## config.mk

```make
export PLATFORM = ihp-sg13g2
export DESIGN_NAME = pipe_reg_elastic
export DESIGN_NICKNAME = d
export VERILOG_FILES = /design/src/rtl/pipe_reg_elastic.sv
export SDC_FILE = /design/constraint.sdc
export NUM_CORES = 1
export LEC_CHECK = 0
export ABC_CLOCK_PERIOD_IN_PS = 2500
export BUFFER_PORTS_ARGS = -buffer_cell sg13g2_buf_2
export CAP_MARGIN = 25
export CORE_UTILIZATION = 30
export CTS_CLUSTER_SIZE = 5
export DETAILED_ROUTE_END_ITERATION = 8
export PLACE_DENSITY_LB_ADDON = 0.15
export SLEW_MARGIN = 20
export SYNTH_ARGS = -nofsm -noshare
export SYNTH_HDL_FRONTEND = slang
export SYNTH_SLANG_ARGS = --single-unit
export TNS_END_PERCENT = 5
```

## constraint.sdc

```tcl
create_clock -name clk -period 2.5 [get_ports clk]
set_input_delay 0.25 -clock clk [delete_from_list [all_inputs] [get_ports clk]]
set_output_delay 0.25 -clock clk [all_outputs]
set_load 0.01 [all_outputs]
```

## src/rtl/pipe_reg_elastic.sv

```systemverilog
// Elastic valid/ready pipeline register for inter-stage boundaries of the core.
// Optional skid entry gives a registered in_ready; stall_cnt counts back-pressured cycles.
module pipe_reg_elastic #(
   parameter int WIDTH    = 32,
   parameter int SKID     = 1,
   parameter int CLR_DATA = 1,
   parameter int CNT_W    = 16
) (
   input  logic             clk,
   input  logic             reset,
   input  logic             flush,
   input  logic             in_valid,
   output logic             in_ready,
   input  logic [WIDTH-1:0] in_data,
   output logic             out_valid,
   input  logic             out_ready,
   output logic [WIDTH-1:0] out_data,
   output logic [1:0]       occupancy,
   output logic [CNT_W-1:0] stall_cnt
);

   typedef enum logic [1:0] {
      ST_EMPTY = 2'd0,
      ST_ONE   = 2'd1,
      ST_FULL  = 2'd2
   } state_t;

   localparam logic [CNT_W-1:0] CNT_MAX = '1;

   logic [CNT_W-1:0] stall_q;

   generate
      if (SKID != 0) begin : g_skid
         state_t           state_q, state_d;
         logic [WIDTH-1:0] main_q, skid_q;
         logic             in_ready_q;
         logic             load_main_in, load_main_skid, load_skid;

         // State encoding doubles as the occupancy count.
         always_comb begin
            state_d        = state_q;
            load_main_in   = 1'b0;
            load_main_skid = 1'b0;
            load_skid      = 1'b0;
            case (state_q)
               ST_EMPTY: begin
                  if (in_valid) begin
                     load_main_in = 1'b1;
                     state_d      = ST_ONE;
                  end
               end
               ST_ONE: begin
                  if (in_valid && out_ready) begin
                     load_main_in = 1'b1;
                  end else if (in_valid) begin
                     load_skid = 1'b1;
                     state_d   = ST_FULL;
                  end else if (out_ready) begin
                     state_d = ST_EMPTY;
                  end
               end
               ST_FULL: begin
                  if (out_ready) begin
                     load_main_skid = 1'b1;
                     state_d        = ST_ONE;
                  end
               end
               default: state_d = ST_EMPTY;
            endcase
         end

         // in_ready is precomputed from the next state so it never sees out_ready combinationally.
         always_ff @(posedge clk) begin
            if (reset || flush) begin
               state_q    <= ST_EMPTY;
               in_ready_q <= 1'b1;
            end else begin
               state_q    <= state_d;
               in_ready_q <= (state_d != ST_FULL);
            end
         end

         always_ff @(posedge clk) begin
            if (reset || flush) begin
               if (CLR_DATA != 0) begin
                  main_q <= '0;
                  skid_q <= '0;
               end
            end else begin
               if (load_main_in) begin
                  main_q <= in_data;
               end else if (load_main_skid) begin
                  main_q <= skid_q;
               end
               if (load_skid) begin
                  skid_q <= in_data;
               end
            end
         end

         assign in_ready  = in_ready_q;
         assign out_valid = (state_q != ST_EMPTY);
         assign occupancy = state_q;
         assign out_data  = main_q;
      end else begin : g_noskid
         logic             valid_q;
         logic [WIDTH-1:0] main_q;
         logic             in_xfer;

         assign in_ready = !valid_q || out_ready;
         assign in_xfer  = in_valid && in_ready;

         always_ff @(posedge clk) begin
            if (reset || flush) begin
               valid_q <= 1'b0;
            end else begin
               valid_q <= in_xfer || (valid_q && !out_ready);
            end
         end

         always_ff @(posedge clk) begin
            if (reset || flush) begin
               if (CLR_DATA != 0) begin
                  main_q <= '0;
               end
            end else if (in_xfer) begin
               main_q <= in_data;
            end
         end

         assign out_valid = valid_q;
         assign occupancy = {1'b0, valid_q};
         assign out_data  = main_q;
      end
   endgenerate

   // Saturating back-pressure counter; flush deliberately leaves it alone.
   always_ff @(posedge clk) begin
      if (reset) begin
         stall_q <= '0;
      end else if (out_valid && !out_ready && (stall_q != CNT_MAX)) begin
         stall_q <= stall_q + CNT_W'(1);
      end
   end

   assign stall_cnt = stall_q;

endmodule
```

## ihp-sg13g2_excerpts/config.mk

```make
# Excerpt of ihp-sg13g2/config.mk
# A value set with ?= is a default, which the design's own settings replace.
export DONT_USE_CELLS += \
sg13g2_lgcp_1 \
sg13g2_sighold \
sg13g2_slgcp_1 \
sg13g2_dfrbp_2
export IO_PLACER_V ?= Metal2
export IO_PLACER_H ?= Metal3
export MIN_ROUTING_LAYER    ?= Metal2
export MAX_ROUTING_LAYER    ?= Metal5
```

## ihp-sg13g2_excerpts/tech.lef

```lef
# Excerpt of ihp-sg13g2/lef/sg13g2_tech.lef
LAYER Metal1
  TYPE ROUTING ;
  DIRECTION HORIZONTAL ;
  PITCH 0.42 ;
  WIDTH 0.16 ;
END Metal1
LAYER Metal2
  TYPE ROUTING ;
  DIRECTION VERTICAL ;
  PITCH 0.48 ;
  WIDTH 0.20 ;
END Metal2
LAYER Metal3
  TYPE ROUTING ;
  DIRECTION HORIZONTAL ;
  PITCH 0.42 ;
  WIDTH 0.20 ;
END Metal3
LAYER Metal4
  TYPE ROUTING ;
  DIRECTION VERTICAL ;
  PITCH 0.48 ;
  WIDTH 0.20 ;
END Metal4
LAYER Metal5
  TYPE ROUTING ;
  DIRECTION HORIZONTAL ;
  PITCH 0.42 ;
  WIDTH 0.20 ;
END Metal5
# Excerpt of ihp-sg13g2/lef/sg13g2_stdcell.lef
SITE CoreSite
  CLASS CORE ;
  SIZE 0.48 BY 3.78 ;
END CoreSite
```

## ihp-sg13g2_excerpts/setRC.tcl

```tcl
# Excerpt of ihp-sg13g2/setRC.tcl
# Resistance in kohm and capacitance in pF, per um of wire. Final timing uses extracted values instead.
set_layer_rc -layer Metal2 -resistance 2.53519E-03 -capacitance 1.69121E-04
set_layer_rc -layer Metal3 -resistance 1.54329E-03 -capacitance 1.82832E-04
set_layer_rc -layer Metal4 -resistance 6.31424E-04 -capacitance 1.66454E-04
set_layer_rc -layer Metal5 -resistance 6.84051E-04 -capacitance 8.57431E-05
set_wire_rc -signal -resistance 2.07259E-03 -capacitance 1.73072E-04
set_wire_rc -clock -resistance 2.48603E-03 -capacitance 1.44812E-04
```

## ihp-sg13g2_excerpts/cells.lib

```liberty
/* An excerpt, not the whole library; the values are those that the flow read. It holds, for a
   selection of cell families, the type with the most total area after synthesis (run 1). Some cells
   of the worst setup path after layout (run 1) are included. Delay tables are given for some arcs
   of that path. Further tables are examples, with their first few index points only. Other cells,
   attributes and tables are omitted. */
/* ihp-sg13g2/lib/sg13g2_stdcell_typ_1p20V_25C.lib */
library (sg13g2_stdcell_typ_1p20V_25C) {
  delay_model : table_lookup;
  capacitive_load_unit (1,pf);
  leakage_power_unit : "1pW";
  time_unit : "1ns";
  voltage_unit : "1V";
  nom_temperature : 25;
  nom_voltage : 1.2;
  operating_conditions (sg13g2_stdcell_typ_1p20V_25C) {
    process : 1;
    temperature : 25;
    voltage : 1.2;
  }
  power_lut_template (POWER_7x7ds1) {
    variable_1 : input_transition_time;
    variable_2 : total_output_net_capacitance;
  }
  lu_table_template (TIMING_DELAY_7x7ds1) {
    variable_1 : input_net_transition;
    variable_2 : total_output_net_capacitance;
  }
  power_lut_template (passive_POWER_7x1ds1) {
    variable_1 : input_transition_time;
  }
  cell (sg13g2_a21oi_1) {
    area : 9.072;
    cell_leakage_power : 114.477;
    pin (Y) {
      direction : "output";
      function : "!((A1*A2)+B1)";
      max_capacitance : 0.3;
    }
    pin (A1) {
      direction : "input";
      capacitance : 0.00301392;
    }
    pin (A2) {
      direction : "input";
      capacitance : 0.00304949;
    }
    pin (B1) {
      direction : "input";
      capacitance : 0.00287829;
    }
  }
  cell (sg13g2_dfrbpq_1) {
    area : 48.9888;
    cell_leakage_power : 510.516;
    pin (Q) {
      direction : "output";
      function : "IQ";
      max_capacitance : 0.3;
      timing () {
        related_pin : "CLK";
        timing_sense : non_unate;
        timing_type : rising_edge;
        cell_rise (TIMING_DELAY_7x7ds1) {
          index_1 ("0.0186, 0.0966, 0.174, 0.3294, 0.6408, 1.263, 2.5074");
          index_2 ("0.001, 0.0234, 0.039, 0.0648, 0.108, 0.18, 0.3");
          values ( \
            "0.156312, 0.221556, 0.264872, 0.336742, 0.456284, 0.655461, 0.98727", \
            "0.193883, 0.259702, 0.303134, 0.374646, 0.494267, 0.693571, 1.02603", \
            "0.219552, 0.28525, 0.328671, 0.400172, 0.519756, 0.718981, 1.05283", \
            "0.258003, 0.323679, 0.367198, 0.438686, 0.558207, 0.75734, 1.0894", \
            "0.313349, 0.378983, 0.422406, 0.494019, 0.613563, 0.812697, 1.14462", \
            "0.389671, 0.455303, 0.498808, 0.570266, 0.689911, 0.889149, 1.22102", \
            "0.492522, 0.55849, 0.601935, 0.673454, 0.793027, 0.992345, 1.32417" \
          );
        }
      }
    }
    pin (CLK) {
      direction : "input";
      capacitance : 0.00276968;
      internal_power () {
        rise_power (passive_POWER_7x1ds1) {
          index_1 ("0.0186, 0.0966");
          values ( \
            "0.0110468, 0.0106605" \
          );
        }
      }
    }
    pin (D) {
      direction : "input";
      capacitance : 0.00141962;
    }
    pin (RESET_B) {
      direction : "input";
      capacitance : 0.00508666;
    }
    ff (IQ,IQN) {
      clear : "RESET_B'";
      clocked_on : "CLK";
      next_state : "D";
    }
  }
  cell (sg13g2_mux2_1) {
    area : 18.144;
    cell_leakage_power : 246.339;
    pin (X) {
      direction : "output";
      function : "(!S*A0)+(S*A1)";
      max_capacitance : 0.3;
      internal_power () {
        related_pin : "S";
        rise_power (POWER_7x7ds1) {
          index_1 ("0.0186, 0.0966, 0.174");
          index_2 ("0.001, 0.0234, 0.039");
          values ( \
            "0.00907677, 0.00945737, 0.00948487", \
            "0.00898543, 0.00934673, 0.00940513", \
            "0.00895423, 0.00924473, 0.00930633" \
          );
        }
      }
    }
    pin (A0) {
      direction : "input";
      capacitance : 0.00278055;
    }
    pin (A1) {
      direction : "input";
      capacitance : 0.00288461;
    }
    pin (S) {
      direction : "input";
      capacitance : 0.00505031;
    }
  }
  cell (sg13g2_nand2_1) {
    area : 7.2576;
    cell_leakage_power : 81.2456;
    pin (Y) {
      direction : "output";
      function : "!(A*B)";
      max_capacitance : 0.3;
    }
    pin (A) {
      direction : "input";
      capacitance : 0.00288593;
    }
    pin (B) {
      direction : "input";
      capacitance : 0.00297812;
    }
  }
  cell (sg13g2_nand3b_1) {
    area : 12.7008;
    pin (Y) {
      direction : "output";
      function : "!(!A_N*B*C)";
      max_capacitance : 0.3;
      timing () {
        related_pin : "C";
        timing_sense : negative_unate;
        timing_type : combinational;
        cell_fall (TIMING_DELAY_7x7ds1) {
          index_1 ("0.0186, 0.0966, 0.174, 0.3294, 0.6408, 1.263, 2.5074");
          index_2 ("0.001, 0.0234, 0.039, 0.0648, 0.108, 0.18, 0.3");
          values ( \
            "0.0602347, 0.196311, 0.289526, 0.443685, 0.701302, 1.13078, 1.84671", \
            "0.0852217, 0.226951, 0.320666, 0.475036, 0.733121, 1.16292, 1.87931", \
            "0.10193, 0.253028, 0.347963, 0.502714, 0.761096, 1.19073, 1.90678", \
            "0.125252, 0.297875, 0.3982, 0.556315, 0.81563, 1.24579, 1.96327", \
            "0.156048, 0.372453, 0.48493, 0.655241, 0.923731, 1.35708, 2.07363", \
            "0.194118, 0.488339, 0.623842, 0.820704, 1.115, 1.57035, 2.29791", \
            "0.252543, 0.653643, 0.835225, 1.07949, 1.42691, 1.93549, 2.71271" \
          );
        }
      }
    }
    pin (A_N) {
      direction : "input";
      capacitance : 0.00222256;
    }
    pin (B) {
      direction : "input";
      capacitance : 0.00297309;
    }
    pin (C) {
      direction : "input";
      capacitance : 0.00298984;
    }
  }
  cell (sg13g2_nor2_1) {
    area : 7.2576;
    cell_leakage_power : 82.9235;
    pin (Y) {
      direction : "output";
      function : "!(A+B)";
      max_capacitance : 0.3;
      timing () {
        related_pin : "B";
        timing_sense : negative_unate;
        timing_type : combinational;
        cell_fall (TIMING_DELAY_7x7ds1) {
          index_1 ("0.0186, 0.0966, 0.174, 0.3294, 0.6408, 1.263, 2.5074");
          index_2 ("0.001, 0.0234, 0.039, 0.0648, 0.108, 0.18, 0.3");
          values ( \
            "0.0219387, 0.0737406, 0.108211, 0.165142, 0.260506, 0.419373, 0.68405", \
            "0.0431965, 0.119781, 0.157191, 0.215366, 0.310773, 0.469518, 0.734276", \
            "0.0545436, 0.154157, 0.198188, 0.261703, 0.359724, 0.518755, 0.783124", \
            "0.0688692, 0.205559, 0.262306, 0.339533, 0.449556, 0.615191, 0.880689", \
            "0.0873237, 0.280785, 0.358076, 0.459941, 0.597672, 0.790102, 1.0737", \
            "0.10902, 0.384406, 0.495475, 0.63532, 0.822689, 1.06863, 1.40788", \
            "0.131103, 0.515321, 0.67762, 0.882984, 1.14255, 1.48329, 1.92656" \
          );
        }
      }
    }
    pin (A) {
      direction : "input";
      capacitance : 0.00304068;
    }
    pin (B) {
      direction : "input";
      capacitance : 0.00291906;
    }
  }
}
```

Cells and area after synthesis (run 1), for the excerpt's cell types
Instances and area
  dfrbpq_1: number 83, area of all instances 4066.1 µm²
  mux2_1: number 40, area of all instances 725.8 µm²
  nor2_1: number 82, area of all instances 595.1 µm²
  nand2_1: number 72, area of all instances 522.5 µm²
  a21oi_1: number 41, area of all instances 372.0 µm²
  nand3b_1: number 1, area of all instances 12.7 µm²
  types not in the excerpt (20): number 117, area of all instances 1059.6 µm²
  total: number 436, area of all instances 7353.7 µm²

Worst setup path after layout (run 1), arc by arc
Extracted parasitics: loads include the wires, and delays are computed at the effective capacitance, not at the whole load.
Start of the path
  path type: register -> register
  clock arrival at the launching flip-flop: 0.2954 ns
Arcs
  dfrbpq_1: pins CLK -> Q, edge in and out rise -> rise, input wire delay 0.0000 ns, input slew 0.0285 ns, fanout 7, load 0.0302 pF, cell delay 0.2449 ns, arrival at the output 0.5403 ns
  nand3b_1: pins C -> Y, edge in and out rise -> fall, input wire delay 0.0001 ns, input slew 0.1279 ns, fanout 8, load 0.0633 pF, cell delay 0.4748 ns, arrival at the output 1.0152 ns
  buf_2: pins A -> X, edge in and out fall -> fall, input wire delay 0.0016 ns, input slew 0.5322 ns, fanout 7, load 0.0479 pF, cell delay 0.2603 ns, arrival at the output 1.2772 ns
  buf_1: pins A -> X, edge in and out fall -> fall, input wire delay 0.0016 ns, input slew 0.0918 ns, fanout 7, load 0.0416 pF, cell delay 0.1804 ns, arrival at the output 1.4592 ns
  mux2_1: pins S -> X, edge in and out fall -> rise, input wire delay 0.0005 ns, input slew 0.1336 ns, fanout 1, load 0.0034 pF, cell delay 0.1662 ns, arrival at the output 1.6259 ns
  nor2_1: pins B -> Y, edge in and out rise -> fall, input wire delay 0.0000 ns, input slew 0.0340 ns, fanout 1, load 0.0035 pF, cell delay 0.0325 ns, arrival at the output 1.6585 ns
  nor3_1: pins C -> Y, edge in and out fall -> rise, input wire delay 0.0000 ns, input slew 0.0449 ns, fanout 1, load 0.0047 pF, cell delay 0.0966 ns, arrival at the output 1.7551 ns
End of the path
  arrival: 1.7551 ns
  required time: 2.6606 ns
  path slack: 0.9054 ns

==> results by group, run 1 <==
Run status
  – Status: complete, but fails checks
  – Failing checks: fanout limit

Pwr
  – Gate power share: 4.6%
  – Leak: 947 nW
  – Internal cell power: around 2.9 mW
  – Sw power: ~0.55 mW
  – Clock network fraction of total power: a little over two fifths
  – Peak supply drop: between 6 and 7 mV
  – Flop pwr share: ~54%
  – Cell Pwr Density: about 360 nW/um^2
  – Sw frac: 16.1%

Timing
  – Hold_ws: approximately 0.12 ns
  – Setup tns final: 0 ns
  – Min Tclk post-route: 1.59 ns
  – Clock Skew: roughly 0.0040 ns
  – Worst slew pin tran: roughly 0.53 ns
  – Fin crit share: between 60% and 70%
  – Slew margin rel.: approximately 79%
  – Fin. Hold Viols: 0
  – Final Max Slew Viols: 0
  – Finish-stage setup viols: 0
  – RSZ-0062 raised after global routing: false
  – Fmax: between 0.6 and 0.7 GHz
  – Pins over their fanout limit: 1

Detailed routing
  – Drt via density: between 5 and 6
  – Routed WL: 15100 microns
  – Vias: approximately 3.3k
  – Post-route DRC: 0
  – Pre-Repair DR Iteration Count: 4
  – Drt wl/cell: 23.5 microns
  – Number of DRC markers in iteration 0: 178
  – DRT antenna net count: 0

Min path
  – Hold path cells: 2
  – Hold Crit Class: in2reg

Setup path
  – Max incr delay on CP: 0.47 ns
  – Startpoint class of the critical path: flip-flop
  – Delay-heaviest family, CP: simple AND/OR/NAND/NOR gates
  – Critical path arrival: approximately 1.8 ns
  – Worst path slowest cell: nand3b_1
  – Worst Path Required: ~2.7 ns
  – Crit. End Element: flip-flop
  – Bufs and invs on worst path: 2
  – WP depth: 6
  – Cell depth of the worst flop-to-flop path: 6
  – Crit path cell chain: nand3b_1, buf_2, buf_1, mux2_1, nor2_1, nor3_1
  – Worst-path maximum fanout: 8
  – Crit Path Category: reg2reg

Floorplan
  – Tapcell Cnt: 0
  – Io pins: between 80 and 90
  – DIE AREA: 36700 sq um
  – DIE WIDTH: 192 microns
  – Core box area: between 20000 and 25000 sq um
  – Die height: about 190 microns
  – Starting Density: 30.4%
  – Row Count: 41

Clock network
  – Clock Latency Late Sink: ~0.30 ns
  – Post-CTS Setup Bufs: 0
  – CTS Buf Count: 17
  – Clk buf depth: 2
  – Hold buffers post-CTS: 0
  – H-tree levels: 4
  – Clk slew on worst S/H paths: about 0.03 ns
  – TritonCTS clock tree: built
  – Post-cts sizing count: 0
  – CTS sink cnt: just over 80
  – CTS root buffer: buf_8

Placement
  – Routability-driven placement congestion ratio: between 0.4 and 0.5
  – IO buf count: 88
  – Dpl hpwl: approximately 12000 microns

Yosys
  – Yosys warning count: 1
  – Post-Synthesis Cells: 436
  – Seq/Total Area, Yosys: 55.3%
  – Avg Synthesized Cell Area: about 17 sq um
  – Mapped cell area: ~7400 sq um
  – Distinct cells, synth: 26
  – Ys flop type: dfrbpq_1
  – #FFs+latches synth: 83

Global route
  – Total gr overflow: 0
  – Initial antenna violation count: 0
  – GR Util All Layers: under 10%
  – First-pass GRT wire length: around 24000 microns
  – Largest net degree at the start of global routing: 17
  – Vias in the first global route: between 3k and 4k

Cells and area
  – Final #Nets: between 600 and 700
  – Antenna cells: 0
  – Share of post-route cells with drive strength above 1: around 17%
  – Final Util: about two fifths
  – Area Growth Syn to Fin: 30.6%

Job
  – Max_cap viols: 0
-- placed cells by master, fill, tap and decap left out, types with 4 or more instances in the layout --
cell      count
nand2b_1      4
nor2b_1       8
a21oi_1      41
nand2_1      72
tiehi        83
buf_16       16
buf_2        90
dfrbpq_1     83
nor3_1       41
buf_1        33
mux2_1       40
inv_1        22
nor2_1       82
nand4_1       5
-- cell families (layout without fill, tap and decap cells) --
family                 after synthesis  after routing  synth area share, %
AND/OR/NAND/NOR                    228            228                 25.4
flip-flops                          83             83                 55.3
AO/OA/AOI/OAI                       46             46                 5.75
multiplexers                        40             40                 9.87
buffers and inverters               38            162                 3.63
other                                1             83               0.0987
-- layer usage --
metal	vias up	track usage [%]	wire (microns)
Metal1	1848	-	-
Metal2	1427	14.3	8090
Metal3	26	9.41	6780
Metal4	0	0	193
Metal5	-	0	0
-- cells in the mapped netlist, types with 2 or more instances --
master / n / area share [%]
a21oi_1: 41 / 5.1
and4_1: 3 / 0.59
buf_1: 25 / 2.5
buf_2: 4 / 0.49
dfrbpq_1: 83 / 55
inv_1: 9 / 0.67
mux2_1: 40 / 9.9
nand2_1: 72 / 7.1
nand2b_1: 4 / 0.49
nand4_1: 5 / 0.74
nor2_1: 82 / 8.1
nor2b_1: 8 / 0.99
nor3_1: 41 / 5.1
nor4_1: 3 / 0.44
nor4_2: 2 / 0.59
o21ai_1: 3 / 0.37
or2_1: 2 / 0.25
-- power by group through the flow --
| stage | combinational, mW | clock (mW) | sequential, mW |
|---|---|---|---|
| 2_1_floorplan | 0.0837 | 0 | 1.86 |
| 3_3_place_gp | 0.157 | 0 | 1.86 |
| 3_5_place_dp | 0.157 | 0 | 1.86 |
| 4_1_cts | 0.158 | 1.46 | 1.84 |
| 5_1_grt | 0.178 | 1.51 | 1.84 |
| 6_report | 0.156 | 1.42 | 1.84 |
-- worst paths after layout --
| path | startpoint | end | slack, ns |
|---|---|---|---|
| setup / recovery | occupancy[1] | out_data[28] | 0.91 |
| hold / removal | reset | stall_cnt[12] | 0.12 |
| setup reg to reg | occupancy[1] | out_data[28] | 0.91 |
| hold reg to reg | g_skid.skid_q[31] | g_skid.skid_q[31] | 0.30 |
-- registers in the layout, indices dropped and copies added (netlist names) --
| name | count |
|---|---|
| stall_cnt | 16 |
| out_data | 32 |
| in_ready | 1 |
| occupancy | 2 |
| g_skid.skid_q | 32 |
-- layout make-up --
type	count	area [sq um]
fillers	1562	14600
inverters	9	49.0
multi-input cells	314	3010
clock inverters	13	70.8
flip-flops and latches	83	4070
repair buffers	123	1060
tie cells	83	602
clock buffers	17	749
-- stage by stage --
stage	setup slack (ns)	area, sq um	cells	power (mW)
floorplan	1.33	7950	518	1.94
global placement	0.869	8790	612	2.01
detailed placement	0.793	8790	612	2.01
CTS	0.871	9610	642	3.45
global route	0.721	9610	642	3.53
finish	0.905	9610	642	3.42
No activity file was read; power rests on OpenSTA's default activity.
==> run 2, diff against run 1 <==
- ABC_AREA: not set -> 1
- ABC_CLOCK_PERIOD_IN_PS: 2500 -> 1300
- clock period: 2.5 -> 1.3 ns (I/O delays scaled with it)
==> results by group, run 2 <==
Yosys
  – Mapped cell area: 7230 sq um (was 7350 sq um)
  – Top cells by count, synth: o21ai_1, dfrbpq_1, a21oi_1 (was dfrbpq_1, nor2_1, nand2_1)
  – Seq/Total Area, Yosys: 56.3% (was 55.3%)
  – Largest family of logic cells by synthesized area: compound AO/OA/AOI/OAI gates (was simple AND/OR/NAND/NOR gates)
  – Yosys warning count: 1 (unchanged)
  – #FFs+latches synth: 83 (unchanged)
  – Avg Synthesized Cell Area: 16.0 sq um (was 16.9 sq um)
  – Post-Synthesis Cells: 453 (was 436)
  – Compound-Gate Fraction of Synth Area: 21.2% (was 5.75%)
  – Ys flop type: dfrbpq_1 (unchanged)
  – Post-synthesis mux area share: 0% (was 9.87%)
  – Post-synth top area cell: dfrbpq_1 (unchanged)
  – Distinct cells, synth: 24 (was 26)
  – Most numerous cell in the Yosys netlist: o21ai_1 (was dfrbpq_1)
  – Post-synthesis simple-gate area fraction: 12.9% (was 25.4%)
  – Xor/xnor share of the synthesized area: 2.21% (was 0%)
  – Area contributors post-synth: dfrbpq_1, o21ai_1, a21oi_1 (was dfrbpq_1, mux2_1, nor2_1)
  – Synth top area share: 56.3% (was 55.3%)

Setup path
  – Crit Path Category: reg2reg (unchanged)
  – Worst R2R Start: stall_cnt[1] (was occupancy[1])
  – CP startpoint: stall_cnt[1] (was occupancy[1])
  – Crit. End Element: flip-flop (unchanged)
  – Worst-path maximum fanout: 8 (unchanged)
  – Startpoint class of the critical path: flip-flop (unchanged)
  – Crit path cell chain: nand2_2, nor3_2, nand4_1, nor3_2, nand4_1, nor3_2, nand3_1, buf_1, buf_4, nand3_1, nand2_1, nor2_1 (was nand3b_1, buf_2, buf_1, mux2_1, nor2_1, nor3_1)
  – Worst path slowest cell: dfrbpq_2 (was nand3b_1)
  – Critical path arrival: 1.75 ns (was 1.76 ns)
  – Most used cell, CP: nor3_2
  – Max incr delay on CP: 0.19 ns (was 0.47 ns)
  – Worst Path Required: 1.48 ns (was 2.66 ns)

Timing
  – Final Max Slew Viols: 0 (unchanged)
  – Pins over their fanout limit: 1 (unchanged)
  – RSZ-0062 raised after global routing: true (was false)
  – Fmax: 0.633 GHz (was 0.627 GHz)
  – Fin crit share: 121% (was 63.8%)
  – Worst slew pin tran: 0.232 ns (was 0.532 ns)
  – Fin. Hold Viols: 0 (unchanged)
  – Slew margin rel.: 90.7% (was 78.8%)
  – Setup tns final: -3.29 ns (was 0 ns)
  – Min Tclk post-route: 1.58 ns (was 1.59 ns)
  – Finish-stage setup viols: 15 (was 0)
  – Clock Skew: 0.00617 ns (was 0.00402 ns)
  – Worst setup margin: -0.279 ns (was 0.905 ns)

Cells and area
  – Share of post-route cells with drive strength above 1: 21.5% (was 17.1%)
  – Most frequent cells in the layout: buf_2, o21ai_1, tiehi (was buf_2, dfrbpq_1, tiehi)
  – Seq. cell area: 4070 sq um (about the same)
  – Fillers: 1493 (was 1562)
  – Leading cell type in the layout, fill and taps excluded: buf_2 (unchanged)
  – Final #Nets: 727 (was 668)
  – Area Growth Syn to Fin: 37.4% (was 30.6%)
  – Antenna cells: 0 (unchanged)
  – Multi-input gate area: 2630 sq um (was 3010 sq um)
  – Layout Cells excl Fill: 701 (was 642)
  – Fin area: 9930 sq um (was 9610 sq um)

Min path
  – Hold Crit Class: in2reg (unchanged)
  – Hold Path Origin: in_data[20] (was reset)

Placement
  – Dpl hpwl: 11900 microns (was 11800 microns)
  – Routability-driven placement congestion ratio: 0.504 (was 0.494)
  – Setup Slack @ Placement: -0.264 ns (was 0.793 ns)
  – Post-Place Cell Area: 9070 sq um (was 8790 sq um)
  – IO buf count: 88 (unchanged)
  – Inst Count DP: 670 (was 612)

Floorplan
  – Core box area: 23400 sq um (was 24200 sq um)
  – Row Count: 40 (was 41)
  – Starting Density: 30.9% (was 30.4%)
  – Io pins: 89 (unchanged)
  – DIE WIDTH: 190 microns (was 192 microns)
  – Tapcell Cnt: 0 (unchanged)
  – DIE AREA: 36200 sq um (was 36700 sq um)
  – Die height: 190 microns (was 192 microns)

Pwr
  – Peak supply drop: 22.4 mV (was 6.56 mV)
  – Leak: 887 nW (was 947 nW)
  – Cell Pwr Density: 670 nW/um^2 (was 355 nW/um^2)

Global route
  – Vias in the first global route: 3814 (was 3504)
  – Total gr overflow: 0 (unchanged)
  – GR Util All Layers: 5.87% (was 5.80%)
  – Metal2 global-route usage: 14.5% (was 14.3%)
  – First-pass GRT wire length: 24100 microns (was 23500 microns)
  – Metal3 Use GR: 9.52% (was 9.41%)
  – GR Metal4 Demand/Resource: 0% (unchanged)
  – Largest net degree at the start of global routing: 17 (unchanged)
  – Top Usage Layer GRT: Metal2 (unchanged)
  – Initial antenna violation count: 0 (unchanged)

Clock network
  – TritonCTS clock tree: built (unchanged)
  – CTS sink cnt: 83 (unchanged)
  – Clk slew on worst S/H paths: 0.03 ns (about the same)
  – CTS root buffer: buf_8 (unchanged)
  – Clock Latency Late Sink: 0.30 ns (about the same)
  – Clk buf depth: 2 (unchanged)
  – H-tree levels: 4 (unchanged)
  – CTS Buf Count: 17 (unchanged)

Detailed routing
  – Post-route DRC: 0 (unchanged)
  – Drt wl/cell: 21.5 microns (was 23.5 microns)
  – Vias: 3539 (was 3301)
  – DRT antenna net count: 0 (unchanged)
  – Routed WL: 15000 microns (was 15100 microns)
  – Pre-Repair DR Iteration Count: 4 (unchanged)
  – Drt via density: 5.05 (was 5.14)
  – Number of DRC markers in iteration 0: 141 (was 178)

Run status
  – Status: complete, but fails checks (unchanged)
  – Failing checks: fanout limit, setup timing (was fanout limit)

Job
  – Max_cap viols: 0 (unchanged)
==> run 2: worst paths after layout <==
kind | to | slack (ns) | cells past startpoint
setup / recovery | stall_cnt[5] | -0.28 | 12
hold / removal | g_skid.skid_q[20] | 0.04 | 3
setup reg to reg | stall_cnt[5] | -0.28 | 12
hold reg to reg | g_skid.skid_q[20] | 0.29 | 2
==> run 2: layer usage <==
| layer | up-vias | wire (microns) |
|---|---|---|
| Metal1 | 1983 | - |
| Metal2 | 1542 | 8250 |
| Metal3 | 14 | 6730 |
| Metal4 | 0 | 60 |
| Metal5 | - | 0 |
==> run 2: timing repair <==
| item | CTS | global route |
|---|---|---|
| hold buffers | 0 | 0 |
| pin swaps | 2 | 1 |
| resized for setup | 3 | 6 |
| setup endpoints to repair | 15 | 39 |
| setup buffers | 0 | 1 |
==> run 2: cell families (layout without fill, tap and decap cells) <==
| group | after synthesis | after routing |
|---|---|---|
| other cells | 1 | 83 |
| flops | 83 | 83 |
| buf+inv | 80 | 246 |
| xor+xnor | 11 | 11 |
| simple gates | 112 | 112 |
| compound gates | 166 | 166 |
==> run 2: final cells by class <==
class	instances	share of cell area (%)
flip-flops and latches	83	41.0
multi-input cells	289	26.5
repair buffers	167	15.3
clock buffers	17	7.55
tie cells	83	6.07
inverters	49	2.85
clock inverters	13	0.713
==> run 2: worst max-delay path: cells and delay by family (launching register included) <==
kind / cells / cell delay, ns
buf+inv: 2 / 0.20
flops: 1 / 0.19
simple gates: 10 / 1.05
==> run 2: metrics by stage <==
step | hold slack (ns) | util, % | total power, mW
finish | 0.0428 | 42.5 | 6.65
global route | 0.0170 | 42.5 | 6.90
CTS | 0.0188 | 42.4 | 6.72
detailed placement | 0.285 | 38.8 | 3.96
global placement | 0.280 | 38.8 | 3.95
floorplan | 0.183 | - | 3.77
==> run 2: power by group <==
| group | internal [mW] | switching, mW |
|---|---|---|
| Clock | 1.87 | 0.854 |
| Sequential | 3.53 | 0.0190 |
| Combinational | 0.146 | 0.230 |
| Total | 5.55 | 1.10 |
==> run 3, diff against run 2 <==
- SKIP_LAST_GASP: not set -> 1
==> results by group, run 3 (synthesis results as in run 2) <==
Global route
  – GR Util All Layers: 5.87% (unchanged)
  – Initial antenna violation count: 0 (unchanged)
  – Total gr overflow: 0 (unchanged)
  – Vias in the first global route: 3815 (was 3814)
  – First-pass GRT wire length: 24100 microns (unchanged)
  – Largest net degree at the start of global routing: 17 (unchanged)

Setup path
  – Worst-path maximum fanout: 8 (unchanged)
  – Delay-heaviest family, CP: simple AND/OR/NAND/NOR gates (unchanged)
  – Crit Path Category: reg2reg (unchanged)
  – Startpoint class of the critical path: flip-flop (unchanged)
  – Most used cell, CP: nor3_2 (unchanged)
  – Worst Path Required: 1.47 ns (was 1.48 ns)
  – Crit path cell chain: nand2_2, nor3_2, nand4_1, nor3_2, nand4_1, nor3_2, nand3_1, buf_1, buf_4, nand3_1, nand2_1, nor2_1 (unchanged)
  – Worst path slowest cell: dfrbpq_1 (was dfrbpq_2)
  – Crit. End Element: flip-flop (unchanged)
  – Critical path arrival: 1.77 ns (was 1.75 ns)
  – Worst R2R Start: stall_cnt[1] (unchanged)
  – Bufs and invs on worst path: 2 (unchanged)
  – Worst R2R Setup Slack: -0.29 ns (was -0.28 ns)
  – Max incr delay on CP: 0.19 ns (about the same)
  – Reg2reg end: stall_cnt[5] (unchanged)
  – Cell depth of the worst flop-to-flop path: 12 (unchanged)

Run status
  – Failing checks: fanout limit, setup timing (unchanged)
  – Status: complete, but fails checks (unchanged)

Clock network
  – CTS root buffer: buf_8 (unchanged)
  – Clk slew on worst S/H paths: 0.03 ns (about the same)
  – Post-cts sizing count: 0 (was 3)
  – H-tree levels: 4 (unchanged)
  – CTS Buf Count: 17 (unchanged)
  – Clk buf depth: 2 (unchanged)
  – CTS sink cnt: 83 (unchanged)
  – Clock Latency Late Sink: 0.30 ns (about the same)
  – TritonCTS clock tree: built (unchanged)

Pwr
  – Sw power: 1.10 mW (about the same)
  – Clock network fraction of total power: 41.0% (about the same)
  – Cell Pwr Density: 672 nW/um^2 (was 670 nW/um^2)
  – Power consumption: 6.65 mW (about the same)
  – Gate power share: 5.6% (was 5.7%)
  – Leak: 889 nW (was 887 nW)
  – Flop pwr share: 53.4% (about the same)
  – Sw frac: 16.6% (about the same)
  – Internal cell power: 5.55 mW (about the same)
  – Peak supply drop: 22.3 mV (was 22.4 mV)

Detailed routing
  – Post-route DRC: 0 (unchanged)
  – Drt wl/cell: 21.5 microns (about the same)
  – Vias: 3527 (was 3539)
  – Drt via density: 5.03 (was 5.05)
  – Routed WL: 15000 microns (about the same)
  – DRT antenna net count: 0 (unchanged)
  – Number of DRC markers in iteration 0: 131 (was 141)
  – Pre-Repair DR Iteration Count: 4 (unchanged)

Min path
  – Hold Crit Class: in2reg (unchanged)
  – Hold path cells: 3 (unchanged)
  – Hold Crit Endpoint: g_skid.skid_q[20] (unchanged)
  – Hold Path Origin: in_data[20] (unchanged)

Floorplan
  – Row Count: 40 (unchanged)
  – Io pins: 89 (unchanged)
  – Die height: 190 microns (unchanged)
  – Tapcell Cnt: 0 (unchanged)
  – DIE AREA: 36200 sq um (unchanged)
  – Starting Density: 30.9% (unchanged)
  – Core box area: 23400 sq um (unchanged)
  – DIE WIDTH: 190 microns (unchanged)

Cells and area
  – Share of post-route cells with drive strength above 1: 20.4% (was 21.5%)
  – Antenna cells: 0 (unchanged)
  – Area Growth Syn to Fin: 37.0% (was 37.4%)
  – Final #Nets: 727 (unchanged)
  – Most frequent cells in the layout: buf_2, o21ai_1, dfrbpq_1, tiehi, a21oi_1 (was buf_2, o21ai_1, tiehi)
  – Leading cell type in the layout, fill and taps excluded: buf_2 (unchanged)

Placement
  – IO buf count: 88 (unchanged)
  – Routability-driven placement congestion ratio: 0.504 (unchanged)
  – Setup Slack @ Placement: -0.264 ns (unchanged)
  – Dpl hpwl: 11900 microns (unchanged)

Timing
  – RSZ-0062 raised after global routing: true (unchanged)
  – Worst slew pin tran: 0.228 ns (was 0.232 ns)
  – Worst setup margin: -0.292 ns (was -0.279 ns)
  – Slew margin rel.: 90.9% (was 90.7%)
  – Min Tclk post-route: 1.59 ns (was 1.58 ns)
  – Fin crit share: 122% (was 121%)
  – Pins over their fanout limit: 1 (unchanged)
  – Fmax: 0.628 GHz (was 0.633 GHz)
  – Finish-stage setup viols: 16 (was 15)
  – Clock Skew: 0.00619 ns (was 0.00617 ns)
  – Fin. Hold Viols: 0 (unchanged)
  – Final Max Slew Viols: 0 (unchanged)

Job
  – Max_cap viols: 0 (unchanged)
-- run 3: what timing repair did --
| action | in CTS | in global routing |
|---|---|---|
| hold buffers | 0 | 0 |
| setup buffers | 0 | 1 |
| endpoints found under the setup margin | 15 | 39 |
| pin swaps | 0 | 1 |
-- run 3: layout make-up --
cell class                      count  area [sq um]
Fill cell                        1493         13500
Sequential cell                    83          4070
Multi-Input combinational cell    289          2620
Timing Repair Buffer              167          1500
Clock buffer                       17           749
Tie cell                           83           602
Inverter                           49           281
Clock inverter                     13          70.8
-- run 3: through the flow --
stage	TNS (ns)	cell area (sq um)	utilization [%]	hold slack (ns)	cells
after detailed placement	-3.19	9070	38.8	0.285	670
after floorplan	-5.51	7820	-	0.183	535
after CTS	-3.52	9890	42.3	0.0188	700
final	-3.47	9900	42.4	0.0434	701
after global routing	-6.78	9900	42.4	0.0170	701
after global placement	-1.54	9070	38.8	0.280	670
-- run 3: worst max path at each step --
stage	depth (start not counted)	endpoint	slack (ns)	startpoint
3_3_place_gp	12	stall_cnt[3]	-0.13	stall_cnt[1]
2_1_floorplan	12	stall_cnt[0]	-0.38	stall_cnt[1]
6_report	12	stall_cnt[5]	-0.29	stall_cnt[1]
5_1_grt	12	stall_cnt[7]	-0.48	stall_cnt[1]
4_1_cts	12	stall_cnt[5]	-0.29	stall_cnt[1]
3_5_place_dp	12	stall_cnt[5]	-0.26	stall_cnt[1]
-- run 3: worst register-to-register path, stage delays in order (launching register included) --
cell and delay, ns:
dfrbpq_1 0.19, nand2_2 0.07, nor3_2 0.10, nand4_1 0.17, nor3_2 0.12, nand4_1 0.16
nor3_2 0.11, nand3_1 0.16, buf_1 0.11, buf_4 0.09, nand3_1 0.05, nand2_1 0.07
nor2_1 0.06
-- run 3: power by group through the flow --
stage | Sequential (mW) | Clock [mW] | Combinational [mW]
2_1_floorplan | 3.59 | 0 | 0.177
3_3_place_gp | 3.58 | 0 | 0.372
3_5_place_dp | 3.58 | 0 | 0.373
4_1_cts | 3.55 | 2.80 | 0.375
5_1_grt | 3.55 | 2.91 | 0.423
6_report | 3.55 | 2.73 | 0.373
-- run 3: layer usage --
| layer | wire, microns | GRT usage (%) | vias up |
|---|---|---|---|
| Metal1 | - | - | 1982 |
| Metal2 | 8230 | 14.5 | 1531 |
| Metal3 | 6750 | 9.52 | 14 |
| Metal4 | 69 | 0 | 0 |
| Metal5 | 0 | 0 | - |
